### config.mk
export PLATFORM = ihp-sg13g2
export DESIGN_NAME = ps2_scan_sequencer
export DESIGN_NICKNAME = d
export VERILOG_FILES = /design/src/rtl/ps2_pkg.sv /design/src/rtl/ps2_code_fifo.sv /design/src/rtl/ps2_scan_sequencer.sv
export SDC_FILE = /design/constraint.sdc
export NUM_CORES = 1
export LEC_CHECK = 0
export CORE_MARGIN = 24
export CORE_UTILIZATION = 60
export CTS_BUF_LIST = sg13g2_buf_4 sg13g2_buf_8
export DETAILED_ROUTE_END_ITERATION = 12
export DONT_BUFFER_PORTS = 1
export GPL_TIMING_DRIVEN = 1
export PLACE_DENSITY = 0.79
export SLEW_MARGIN = 40
export SYNTH_ARGS = -nofsm -noshare
export SYNTH_HDL_FRONTEND = slang
export SYNTH_SLANG_ARGS = --single-unit
### constraint.sdc
create_clock -name CLK -period 3.13 [get_ports CLK]
set_input_delay 0.1565 -clock CLK [delete_from_list [all_inputs] [get_ports CLK]]
set_output_delay 0.1565 -clock CLK [all_outputs]
set_load 0.03 [all_outputs]
### src/rtl/ps2_pkg.sv
// Shared types and constants for the PS/2 scan-code front end.
package ps2_pkg;

    typedef enum logic [1:0] {
        IDLE,
        DATA,
        PARITY,
        STOP
    } ps2_state_t;

    localparam logic [7:0] PS2_EXT = 8'hE0;
    localparam logic [7:0] PS2_BRK = 8'hF0;

    typedef struct packed {
        logic       ext;
        logic       brk;
        logic [7:0] code;
    } ps2_code_t;

endpackage

### src/rtl/ps2_code_fifo.sv
// Small FIFO of decoded scan codes. The head entry drives the outputs directly.
// A push is accepted when full only if a pop happens in the same cycle.
module ps2_code_fifo
    import ps2_pkg::*;
#(
    parameter int DEPTH = 4
) (
    input  logic      CLK,
    input  logic      reset,
    input  logic      push,
    input  ps2_code_t push_data,
    input  logic      pop,
    output ps2_code_t head,
    output logic      full,
    output logic      empty
);

    localparam int AW = $clog2(DEPTH);

    ps2_code_t      mem_reg [DEPTH];
    logic [AW-1:0]  wr_ptr_reg;
    logic [AW-1:0]  rd_ptr_reg;
    logic [AW:0]    count_reg;
    logic           pop_ok;
    logic           push_ok;

    assign empty   = (count_reg == '0);
    assign full    = (count_reg == (AW+1)'(DEPTH));
    // A pop on an empty FIFO is ignored, so a simultaneous push simply becomes the head.
    assign pop_ok  = pop & ~empty;
    assign push_ok = push & (~full | pop_ok);
    assign head    = mem_reg[rd_ptr_reg];

    generate
        for (genvar gi = 0; gi < DEPTH; gi++) begin : g_entry
            always_ff @(posedge CLK) begin
                if (reset) begin
                    mem_reg[gi] <= '0;
                end else if (push_ok && (wr_ptr_reg == AW'(gi))) begin
                    mem_reg[gi] <= push_data;
                end
            end
        end
    endgenerate

    always_ff @(posedge CLK) begin
        if (reset) begin
            wr_ptr_reg <= '0;
            rd_ptr_reg <= '0;
            count_reg  <= '0;
        end else begin
            if (push_ok) begin
                wr_ptr_reg <= wr_ptr_reg + 1'b1;
            end
            if (pop_ok) begin
                rd_ptr_reg <= rd_ptr_reg + 1'b1;
            end
            case ({push_ok, pop_ok})
                2'b10:   count_reg <= count_reg + 1'b1;
                2'b01:   count_reg <= count_reg - 1'b1;
                default: count_reg <= count_reg;
            endcase
        end
    end

endmodule

### src/rtl/ps2_scan_sequencer.sv
// PS/2 receive front end: line synchronizers, 11-bit frame checker, E0/F0 prefix
// folding and a small output FIFO offered over valid/ready.
module ps2_scan_sequencer
    import ps2_pkg::*;
#(
    parameter int TIMEOUT_CYC = 100000,
    parameter int FIFO_DEPTH  = 4
) (
    input  logic       CLK,
    input  logic       reset,
    input  logic       ps2_clk,
    input  logic       ps2_data,
    input  logic       out_ready,
    output logic       out_valid,
    output logic [7:0] out_code,
    output logic       out_brk,
    output logic       out_ext,
    output logic       frame_err,
    output logic       overflow
);

    localparam int             TW      = $clog2(TIMEOUT_CYC) + 1;
    localparam logic [TW-1:0]  TO_LAST = TW'(TIMEOUT_CYC - 1);

    logic [1:0] line_raw;
    logic [1:0] line_sync;
    logic       clk_prev_reg;
    logic       bit_stb;
    logic       data_bit;

    assign line_raw = {ps2_data, ps2_clk};

    generate
        for (genvar gi = 0; gi < 2; gi++) begin : g_sync
            logic meta_reg;
            logic sync_reg;
            always_ff @(posedge CLK) begin
                if (reset) begin
                    meta_reg <= 1'b1;
                    sync_reg <= 1'b1;
                end else begin
                    meta_reg <= line_raw[gi];
                    sync_reg <= meta_reg;
                end
            end
            assign line_sync[gi] = sync_reg;
        end
    endgenerate

    always_ff @(posedge CLK) begin
        if (reset) begin
            clk_prev_reg <= 1'b1;
        end else begin
            clk_prev_reg <= line_sync[0];
        end
    end

    assign bit_stb  = clk_prev_reg & ~line_sync[0];
    assign data_bit = line_sync[1];

    ps2_state_t     state_reg;
    logic [2:0]     bit_cnt_reg;
    logic [7:0]     shift_reg;
    logic           parity_reg;
    logic           accept_reg;
    logic           frame_err_reg;
    logic [TW-1:0]  timeout_cnt_reg;

    always_ff @(posedge CLK) begin
        if (reset) begin
            state_reg       <= IDLE;
            bit_cnt_reg     <= '0;
            shift_reg       <= '0;
            parity_reg      <= 1'b0;
            accept_reg      <= 1'b0;
            frame_err_reg   <= 1'b0;
            timeout_cnt_reg <= '0;
        end else begin
            accept_reg    <= 1'b0;
            frame_err_reg <= 1'b0;
            if ((state_reg == IDLE) || bit_stb) begin
                timeout_cnt_reg <= '0;
            end else begin
                timeout_cnt_reg <= timeout_cnt_reg + 1'b1;
            end

            if (bit_stb) begin
                case (state_reg)
                    IDLE: begin
                        // A high start bit is line noise; wait quietly for a real start.
                        if (!data_bit) begin
                            state_reg   <= DATA;
                            bit_cnt_reg <= '0;
                        end
                    end
                    DATA: begin
                        shift_reg   <= {data_bit, shift_reg[7:1]};
                        bit_cnt_reg <= bit_cnt_reg + 1'b1;
                        if (bit_cnt_reg == 3'd7) begin
                            state_reg <= PARITY;
                        end
                    end
                    PARITY: begin
                        parity_reg <= data_bit;
                        state_reg  <= STOP;
                    end
                    STOP: begin
                        state_reg <= IDLE;
                        if (data_bit && ((^shift_reg) ^ parity_reg)) begin
                            accept_reg <= 1'b1;
                        end else begin
                            frame_err_reg <= 1'b1;
                        end
                    end
                    default: state_reg <= IDLE;
                endcase
            end else if ((state_reg != IDLE) && (timeout_cnt_reg == TO_LAST)) begin
                state_reg       <= IDLE;
                frame_err_reg   <= 1'b1;
                timeout_cnt_reg <= '0;
            end
        end
    end

    logic      ext_reg;
    logic      brk_reg;
    logic      is_prefix;
    logic      push;
    ps2_code_t push_data;

    assign is_prefix = (shift_reg == PS2_EXT) || (shift_reg == PS2_BRK);
    assign push      = accept_reg & ~is_prefix;
    assign push_data = '{ext: ext_reg, brk: brk_reg, code: shift_reg};

    // Prefixes only modify the next real code; any framing error discards them.
    always_ff @(posedge CLK) begin
        if (reset) begin
            ext_reg <= 1'b0;
            brk_reg <= 1'b0;
        end else if (frame_err_reg) begin
            ext_reg <= 1'b0;
            brk_reg <= 1'b0;
        end else if (accept_reg) begin
            if (shift_reg == PS2_EXT) begin
                ext_reg <= 1'b1;
            end else if (shift_reg == PS2_BRK) begin
                brk_reg <= 1'b1;
            end else begin
                ext_reg <= 1'b0;
                brk_reg <= 1'b0;
            end
        end
    end

    ps2_code_t head;
    logic      fifo_full;
    logic      fifo_empty;
    logic      pop;
    logic      overflow_reg;

    assign pop = out_valid & out_ready;

    ps2_code_fifo #(
        .DEPTH(FIFO_DEPTH)
    ) u_fifo (
        .CLK      (CLK),
        .reset    (reset),
        .push     (push),
        .push_data(push_data),
        .pop      (pop),
        .head     (head),
        .full     (fifo_full),
        .empty    (fifo_empty)
    );

    always_ff @(posedge CLK) begin
        if (reset) begin
            overflow_reg <= 1'b0;
        end else begin
            overflow_reg <= push & fifo_full & ~pop;
        end
    end

    assign out_valid = ~fifo_empty;
    assign out_code  = head.code;
    assign out_brk   = head.brk;
    assign out_ext   = head.ext;
    assign frame_err = frame_err_reg;
    assign overflow  = overflow_reg;

endmodule

==> results of run 1 <==
[cell families after synthesis]
group,Yosys count,share of synthesized area (%)
other cells,1,0.0871
xor+xnor,28,4.87
mux,50,13.3
compound gates,33,3.79
buf+inv,49,5.38
flops,91,53.5
simple gates,179,19.1
[routing by layer]
layer   wire length (um)  share of wire [%]  GRT usage [%]
Metal5                 4              0.032              0
Metal4               232                1.9              0
Metal3              5260                 42           9.44
Metal2              7040                 56           16.1
[worst max-delay path, stage by stage (launching register included)]
cell and delay [ps]:
dfrbpq_1 270, and2_1 140, nand4_1 390, nand4_1 260, buf_1 290, mux2_1 220
and2_1 80
[through the flow]
stage	area [um2]	hold WS, ps	utilization [%]
after global routing	9280	13.3	69.6
final	9280	16.5	69.6
after floorplan	8990	262	-
after detailed placement	8720	242	65.4
after CTS	9200	9.90	69.0
after global placement	8720	237	65.4
[placed cells by master, fill, tap and decap left out, drive strengths merged, types with 2 or more instances in the layout]
cell type,n
and3,3
xnor2,13
a21oi,19
nor3,7
mux4,10
nor2b,35
and4,5
buf,36
tiehi,91
nand3,14
or3,2
a221oi,2
o21ai,10
nor4,5
and2,16
dfrbpq,91
dlygate4sd3,7
mux2,40
inv,17
xor2,15
nand2,32
or2,9
nand2b,4
nand4,14
nor2,32
[final timing paths]
path / depth (start not counted) / startpoint / end / slack, ps
hold / removal: 3 / reset / u_fifo.count_reg[0] / 20
setup / recovery: 6 / shift_reg[6] / u_fifo.mem_reg[1][1] / 1370
hold reg to reg: 1 / g_sync[1].meta_reg / data_bit / 280
setup reg to reg: 6 / shift_reg[6] / u_fifo.mem_reg[1][1] / 1370
[cell type report]
cell class | instances | area [um2]
Multi-Input combinational cell | 290 | 3420
Inverter | 12 | 65.3
Clock buffer | 17 | 392
Clock inverter | 5 | 27.2
Timing Repair Buffer | 26 | 252
Sequential cell | 91 | 4460
Fill cell | 627 | 4060
Tie cell | 91 | 660
[power by group through the flow]
stage / combinational [W] / clock, W / sequential [W]
CTS: 0.0000253 / 0.000687 / 0.00157
global placement: 0.0000185 / 0 / 0.00159
finish: 0.0000357 / 0.000674 / 0.00157
global route: 0.0000409 / 0.000733 / 0.00157
floorplan: 0.0000239 / 0 / 0.00159
detailed placement: 0.0000189 / 0 / 0.00159
==> impl_metrics.py, run 1 <==
metrics = {
    "synth": {
        "synth_most_common_cell": "dfrbpq_1",
        "syn_inst": 431,
        "syn_avg_cell_area_um2": 19.3,
        "ys_seq_elements": 91,
        "ys_types": 31,
        "ys.flop_type": "dfrbpq_1",
        "yosysTopAreaCell": "dfrbpq_1",
        "yosys-top-cells-area": "dfrbpq_1 53%, mux2_1 8.7%, mux4_1 4.6%, nor2b_1 3.8%, nand2_1 2.8%",
        "netlist_area_um2": 8340,
        "synth_common_cells": "91 x dfrbpq_1, 40 x mux2_1, 35 x nor2b_1",
        "ys_seq_area_share_pct": 53.5,
        "yosys.area.top_type_share_pct": 53.5,
        "yosysWarnings": 1,
    },
    "clock_network": {
        "cts_root_buffer": "buf_4",
        "h-tree-depth": 4,
        "numCtsBuffers": 17,
        "cts_buffer_depth": 2,
        "cts_hold_buf": 4,
        "insertion_delay_ps": 330,
        "postCtsSetupRepairBufs": 0,
        "postCtsResizedCells": 0,
        "cts.sinks": 91,
        "cts_tree": "built",
        "clk_pin_slew_worst_paths_ps": 40,
    },
    "setup_path": {
        "cp.required_ps": 3350,
        "worstPathMaxFanout": 8,
        "crit_path_start_kind": "register",
        "worst_ep_arrival_time_ps": 1980,
        "setup.worst_path.class": "reg2reg",
        "end_kind": "register",
    },
    "timing": {
        "drv_fanout": 3,
        "rsz0062_at_grt": "no",
        "clock_skew_ps": 5.47,
        "fin_ws_ps": 1370,
        "finalCritPeriodShare_pct": 56.3,
        "tns_ps": 0,
        "fmax_ghz": 0.567,
        "slew_viol_final": 0,
        "period_needed_ps": 1760,
        "tightest_slew_ps": 507,
        "relSlewSlack_pct": 79.8,
        "hold_violations": 0,
        "setup_viol": 0,
    },
    "route": {
        "dr.pass1.iters": 4,
        "routedWlPerCell_um": 23.6,
        "vias_per_cell": 5.84,
        "postRouteAntennaNets": 0,
        "drc_errors": 0,
        "drt-total-wl_mm": 12.5,
        "drt_iter0_drc": 157,
        "vias": 3109,
    },
    "layout": {
        "largest_reg_flops": 40,
        "nets": 534,
        "syn_to_final_growth_pct": 11.3,
        "drive_gt1_share_pct": 3.38,
        "diodes": 0,
        "stdcell_count": 532,
    },
    "outcome": {
        "violations": "fanout limit",
        "status": "complete, but fails checks",
    },
    "global_routing": {
        "grt_pass1_vias": 3171,
        "grt_pass1_wl_mm": 20.1,
        "grt_use_total_pct": 6.20,
        "grt_overflow_total": 0,
        "grt_antenna_before_repair": 0,
        "grt_max_degree": 35,
    },
    "hold_path": {
        "holdCritPathClass": "in2reg",
    },
    "floorplan": {
        "core-area_um2": 13300,
        "die-area_um2": 27500,
        "io_pins": 18,
        "rows": 30,
        "die_x_um": 166,
        "initial_core_util_pct": 62.5,
        "fp.dieH_um": 166,
        "taps": 0,
    },
    "power_and_ir_drop": {
        "p_leak_nw": 296,
        "power_w": 0.00228,
        "ir_worst_vdd_v": 0.00217,
        "power.clock.fraction_pct": 29.6,
        "p_int_w": 0.00197,
        "power_switching_share_pct": 13.7,
        "powerDensity_nw_per_um2": 246,
        "p_switching_w": 0.000313,
        "power_frac_comb_pct": 1.6,
        "pwr-share-seq_pct": 68.9,
    },
    "place": {
        "dp.cells": 499,
        "dp_hpwl_mm": 8.69,
        "portBuffers": 0,
        "place_congestion": 0.445,
        "pre_cts_ws_ps": 1440,
    },
    "run": {
        "drv_cap": 0,
    },
}
Power figures use the tool's default switching activity.
==> inputs of run 2 (changes only) <==
Settings changed: CORE_UTILIZATION 60 to 57.
Clock period 3.13 ns to 1.5 ns, I/O delays scaled along.
==> run 2 against run 1 <==
The flow still finishes with violations (fanout limit). Count of clock-buffer cells in the layout unchanged. Global-route usage decreased by 0.29 points. Highest routed layer unchanged. Power increased by 110%. Die area increased by 3.7%. Non-clock buffer count increased by 25. Cell count increased by 4.7%.
==> impl_metrics.py, run 2 (synthesis gave the netlist of run 1 again) <==
metrics = {
    "floorplan": {
        "rows": 31,
        "die-area_um2": 28500,
        "initial_core_util_pct": 59.1,
        "die_x_um": 169,
        "core-area_um2": 14100,
        "taps": 0,
        "io_pins": 18,
        "fp.dieH_um": 169,
    },
    "timing": {
        "fin_ws_ps": 87.8,
        "fmax_ghz": 0.708,
        "hold_violations": 0,
        "setup_viol": 0,
        "drv_fanout": 1,
        "clock_skew_ps": 5.05,
        "relSlewSlack_pct": 88.3,
        "tns_ps": 0,
        "tightest_slew_ps": 293,
        "finalCritPeriodShare_pct": 94.1,
        "period_needed_ps": 1410,
        "slew_viol_final": 0,
        "rsz0062_at_grt": "no",
    },
    "place": {
        "pre_cts_ws_ps": 208,
        "portBuffers": 0,
        "dp.cells": 509,
        "dp_hpwl_mm": 8.54,
        "place_congestion": 0.489,
    },
    "route": {
        "vias_per_cell": 5.65,
        "dr.pass1.iters": 4,
        "drt_iter0_drc": 133,
        "postRouteAntennaNets": 0,
        "wl_metal3_mm": 5.13,
        "drc_errors": 0,
        "wl_metal4_um": 342,
        "wl_metal2_mm": 6.70,
        "routedWlPerCell_um": 21.9,
        "drt-total-wl_mm": 12.2,
        "vias": 3146,
    },
    "global_routing": {
        "grt_max_degree": 49,
        "grt_overflow_total": 0,
        "grt_antenna_before_repair": 0,
        "grt_pass1_wl_mm": 19.5,
        "grt_use_total_pct": 5.92,
        "grt_pass1_vias": 3189,
    },
    "layout": {
        "final_cell_mix": "91 x dfrbpq_1, 91 x tiehi, 40 x mux2_1",
        "stdcell_count": 557,
        "diodes": 0,
        "nets": 559,
        "syn_to_final_growth_pct": 14.8,
        "largest_reg_flops": 40,
        "fin_util_pct": 67.8,
        "fillers": 651,
        "drive_gt1_share_pct": 3.41,
    },
    "clock_network": {
        "cts_root_buffer": "buf_4",
        "cts_tree": "built",
        "cts_buffer_depth": 2,
        "cts.sinks": 91,
        "numCtsBuffers": 17,
        "clk_pin_slew_worst_paths_ps": 30,
        "h-tree-depth": 4,
        "insertion_delay_ps": 340,
        "postCtsSetupRepairBufs": 0,
    },
    "setup_path": {
        "end_kind": "register",
        "worst_ep_arrival_time_ps": 1630,
        "crit_path_start_kind": "register",
        "crit_top_cell": "a21oi_1",
        "cp.required_ps": 1720,
        "worstPathMaxFanout": 7,
        "critPathMaxStageDelay_ps": 370,
        "setup.worst_path.class": "reg2reg",
        "crit_slowest_cell": "dlygate4sd3_1",
        "cp_cell_sequence": "buf_1, nor3_1, a21oi_1, or3_1, a21oi_1, dlygate4sd3_1",
    },
    "power_and_ir_drop": {
        "powerDensity_nw_per_um2": 496,
        "p_leak_nw": 335,
        "power_w": 0.00475,
        "ir_worst_vdd_v": 0.00730,
    },
    "outcome": {
        "violations": "fanout limit",
        "status": "complete, but fails checks",
    },
    "run": {
        "drv_cap": 0,
    },
    "hold_path": {
        "holdCritPathClass": "in2reg",
    },
}
-- run 2: cell types whose count changed in the layout (fill, tap and decap cells not counted), sizes merged --
cell | previous run | this run
dlygate4sd3 | 7 | 18
buf | 36 | 50
-- run 2: metrics by stage --
step           hold slack (ps)  area (um2)
2_1_floorplan              180        8990
3_3_place_gp               171        8800
3_5_place_dp               175        8800
4_1_cts                   37.9        9510
5_1_grt                   24.3        9570
6_report                  54.8        9570
-- run 2: critical path: cells and delay by family (launching register included) --
kind	cells	cell delay (ps)
buf+inv	2	510
compound gates	2	180
simple gates	2	420
flops	1	190
-- run 2: worst paths after layout --
kind	start	endpoint	slack (ps)	depth (start not counted)
worst min register to register	g_sync[0].meta_reg	g_sync[0].sync_reg	290	1
worst min-delay path	out_ready	u_fifo.count_reg[0]	50	3
worst max register to register	state_reg[1]	bit_cnt_reg[2]	90	6
worst max-delay path	state_reg[1]	bit_cnt_reg[2]	90	6
-- run 2: area by class of cell --
class	count	area [um2]	area share [%]
clock buffers	17	392	4.10
clock inverters	5	27.2	0.284
inverters	12	65.3	0.683
multi-input cells	290	3420	35.8
flip-flops and latches	91	4460	46.6
tie cells	91	660	6.90
repair buffers	51	541	5.65
-- run 2: metal layers --
| layer | global-route usage [%] | part of all wire, % |
|---|---|---|
| Metal5 | 0 | 0.057 |
| Metal2 | 15.1 | 55 |
| Metal3 | 9.17 | 42 |
| Metal4 | 0.0788 | 2.8 |
-- run 2: repair_timing --
item                      4_1_cts  5_1_grt
hold buffers                   18        0
resized for setup               0        0
hold endpoints to repair       65        0
-- run 2: power breakdown --
| group | switching (W) | internal (W) | total [W] |
|---|---|---|---|
| Clock | 0.000584 | 0.000814 | 0.00140 |
| Combinational | 0.0000534 | 0.0000187 | 0.0000721 |
| Sequential | 0.00000228 | 0.00327 | 0.00327 |
==> inputs of run 3 (changes only) <==
Settings changed: CORE_UTILIZATION 57 to 60, RECOVER_POWER set to 25, SYNTH_HIERARCHICAL set to 1.
Clock period 1.5 ns to 1.85 ns, I/O delays scaled along.
==> run 3 against run 2 <==
The flow still finishes with violations (fanout limit). Sequential share of layout area grew 1.1 points. First-iteration DRC count grew 59%. Clock skew up 1.6 ps. Combinational power is 23% lower. Clock power fell by 18%. Routed wire length is 0.48% lower. Largest cell class unchanged. Count of clock-buffer cells in the layout stayed put. Global-route usage is 0.33 points higher. Critical endpoint is now u_fifo/mem_reg[0][5]. Critical path type unchanged. Area after synthesis decreased by 1.5%. Synthesized cell count fell by 3.9%. Cell count down 3.2%. Highest routed layer is now Metal4.
==> impl_metrics.py, run 3 <==
metrics = {
    "outcome": {
        "status": "complete, but fails checks",
        "violations": "fanout limit",
    },
    "layout": {
        "syn_to_final_growth_pct": 13.9,
        "drive_gt1_share_pct": 4.82,
        "nets": 541,
        "finish.instance_area_um2": 9350,
        "diodes": 0,
        "final_cell_mix": "91 x dfrbpq_1, 91 x tiehi, 49 x nor2b_1",
        "fin_util_pct": 70.7,
        "largest_reg_flops": 40,
    },
    "power_and_ir_drop": {
        "power_w": 0.00386,
        "p_leak_nw": 287,
        "powerDensity_nw_per_um2": 412,
        "ir_worst_vdd_v": 0.00438,
    },
    "synth": {
        "syn_inst": 414,
        "netlist_area_um2": 8210,
        "synth_common_cells": "91 x dfrbpq_1, 49 x nor2b_1, 41 x mux2_1",
        "syn_avg_cell_area_um2": 19.8,
        "synth_most_common_cell": "dfrbpq_1",
        "ys.flop_type": "dfrbpq_1",
        "yosys.area.top_type_share_pct": 54.3,
        "ys_seq_area_share_pct": 54.3,
        "yosys-top-cells-area": "dfrbpq_1 54%, mux2_1 9.1%, nor2b_1 5.4%, mux4_1 4.6%, nor2_1 3.5%",
        "yosysWarnings": 4,
        "ys_seq_elements": 91,
        "yosysTopAreaCell": "dfrbpq_1",
        "ys_types": 34,
    },
    "clock_network": {
        "cts_buffer_depth": 2,
        "postCtsResizedCells": 0,
        "cts.sinks": 91,
        "postCtsSetupRepairBufs": 0,
        "h-tree-depth": 4,
        "clk_pin_slew_worst_paths_ps": 40,
        "cts_tree": "built",
        "insertion_delay_ps": 340,
        "numCtsBuffers": 17,
        "cts_hold_buf": 4,
        "cts_root_buffer": "buf_4",
    },
    "global_routing": {
        "grt_use_total_pct": 6.25,
        "grt_pass1_wl_mm": 19.1,
        "metal4_usage_pct": 0,
        "grt_antenna_before_repair": 0,
        "metal2_usage_pct": 16.9,
        "grt_pass1_vias": 3001,
        "grt_max_degree": 72,
        "grt_overflow_total": 0,
        "use_metal3_pct": 8.99,
        "top_usage_layer": "Metal2",
    },
    "place": {
        "dp_hpwl_mm": 8.07,
        "place_congestion": 0.445,
        "pre_cts_ws_ps": 388,
        "dpl_cell_area_um2": 8770,
        "portBuffers": 0,
    },
    "setup_path": {
        "setup.worst_path.class": "reg2reg",
        "end_kind": "register",
        "crit_buf_inv": 1,
        "cp.required_ps": 2070,
        "crit_slowest_cell": "dfrbpq_1",
        "worstPathMaxFanout": 8,
        "r2r-start": "shift_reg[2]",
        "crit_family": "simple AND/OR/NAND/NOR gates",
        "crit_start": "shift_reg[2]",
        "cp_cell_sequence": "nor2_1, nand3_1, nor4_1, nor2b_1, o21ai_1, nor4_2, buf_2, mux2_1",
        "r2r-end": "u_fifo/mem_reg[0][5]",
        "critPathMaxStageDelay_ps": 260,
        "worst_ep_arrival_time_ps": 1700,
        "crit_path_start_kind": "register",
        "r2r_slack_ps": 370,
        "worstRegToRegCells": 8,
    },
    "timing": {
        "drv_fanout": 1,
        "relSlewSlack_pct": 87.7,
        "setup_viol": 0,
        "tns_ps": 0,
        "tightest_slew_ps": 309,
        "fmax_ghz": 0.674,
        "hold_violations": 0,
        "fin_ws_ps": 367,
        "period_needed_ps": 1480,
        "clock_skew_ps": 6.60,
        "slew_viol_final": 0,
        "rsz0062_at_grt": "no",
        "finalCritPeriodShare_pct": 80.2,
    },
    "route": {
        "vias": 3054,
        "vias_per_cell": 5.67,
        "drc_errors": 0,
        "drt_iter0_drc": 212,
        "dr.pass1.iters": 4,
        "drt-total-wl_mm": 12.1,
        "postRouteAntennaNets": 0,
        "routedWlPerCell_um": 22.5,
    },
    "floorplan": {
        "core-area_um2": 13200,
        "die-area_um2": 27200,
        "rows": 30,
        "die_x_um": 165,
        "fp.dieH_um": 165,
        "initial_core_util_pct": 62.1,
        "taps": 0,
        "io_pins": 18,
    },
    "hold_path": {
        "holdPathEnd": "u_fifo/mem_reg[3][8]",
        "min_path_cells": 3,
        "holdCritPathClass": "in2reg",
        "worstHoldStart": "reset",
    },
    "run": {
        "drv_cap": 0,
    },
}
## run 3: cell types whose count changed after synthesis, sizes merged, moves of 6 or more
| cell | change |
|---|---|
| buf | -17 |
| nor2b | +14 |
| and2 | -12 |
| nand2 | -12 |
| nor2 | +9 |
| nand4 | -6 |
## run 3: cell type report
| cell class | instances | area (um2) |
|---|---|---|
| flip-flops and latches | 91 | 4460 |
| tie cells | 91 | 660 |
| fillers | 605 | 3870 |
| inverters | 11 | 59.9 |
| clock inverters | 5 | 27.2 |
| clock buffers | 17 | 392 |
| repair buffers | 34 | 305 |
| multi-input cells | 290 | 3450 |
## run 3: worst max path at each step
| stage | to | slack [ps] | depth (start not counted) |
|---|---|---|---|
| 6_report | u_fifo/mem_reg[0][5] | 370 | 8 |
| 3_5_place_dp | u_fifo/mem_reg[0][0] | 390 | 8 |
| 3_3_place_gp | u_fifo/mem_reg[2][2] | 410 | 8 |
| 5_1_grt | u_fifo/mem_reg[0][5] | 220 | 8 |
| 2_1_floorplan | u_fifo/mem_reg[0][1] | 560 | 8 |
| 4_1_cts | u_fifo/mem_reg[0][5] | 360 | 8 |
## run 3: report_power, final
group	total (W)	internal, W	switching (W)
Sequential	0.00266	0.00265	0.00000213
Clock	0.00115	0.000660	0.000485
Combinational	0.0000557	0.0000126	0.0000430
## run 3: logic make-up after synthesis
family                 Yosys count  share of synthesized area, %
AND/OR/NAND/NOR                174                          19.2
flip-flops                      91                          54.3
multiplexers                    51                          13.7
AO/OA/AOI/OAI                   37                          4.17
buffers and inverters           31                          3.53
XOR/XNOR                        28                          4.95
other                            2                         0.177
## run 3: worst register-to-register path: cells and delay by family (launching register included)
kind                   cells  stage delay, ps
buffers and inverters      1             230
AND/OR/NAND/NOR            5             530
flip-flops                 1             260
multiplexers               1             190
AO/OA/AOI/OAI              1             140
## run 3: layer usage
metal / up-vias / wire, um
Metal2: 1342 / 6970
Metal5: - / 0
Metal3: 56 / 4840
Metal4: 0 / 314
Metal1: 1656 / -
## run 3: metrics by stage
step	hold WS (ps)	cells
global placement	186	500
CTS	26.5	526
floorplan	198	503
finish	41.4	539
global route	34.6	539
detailed placement	187	500
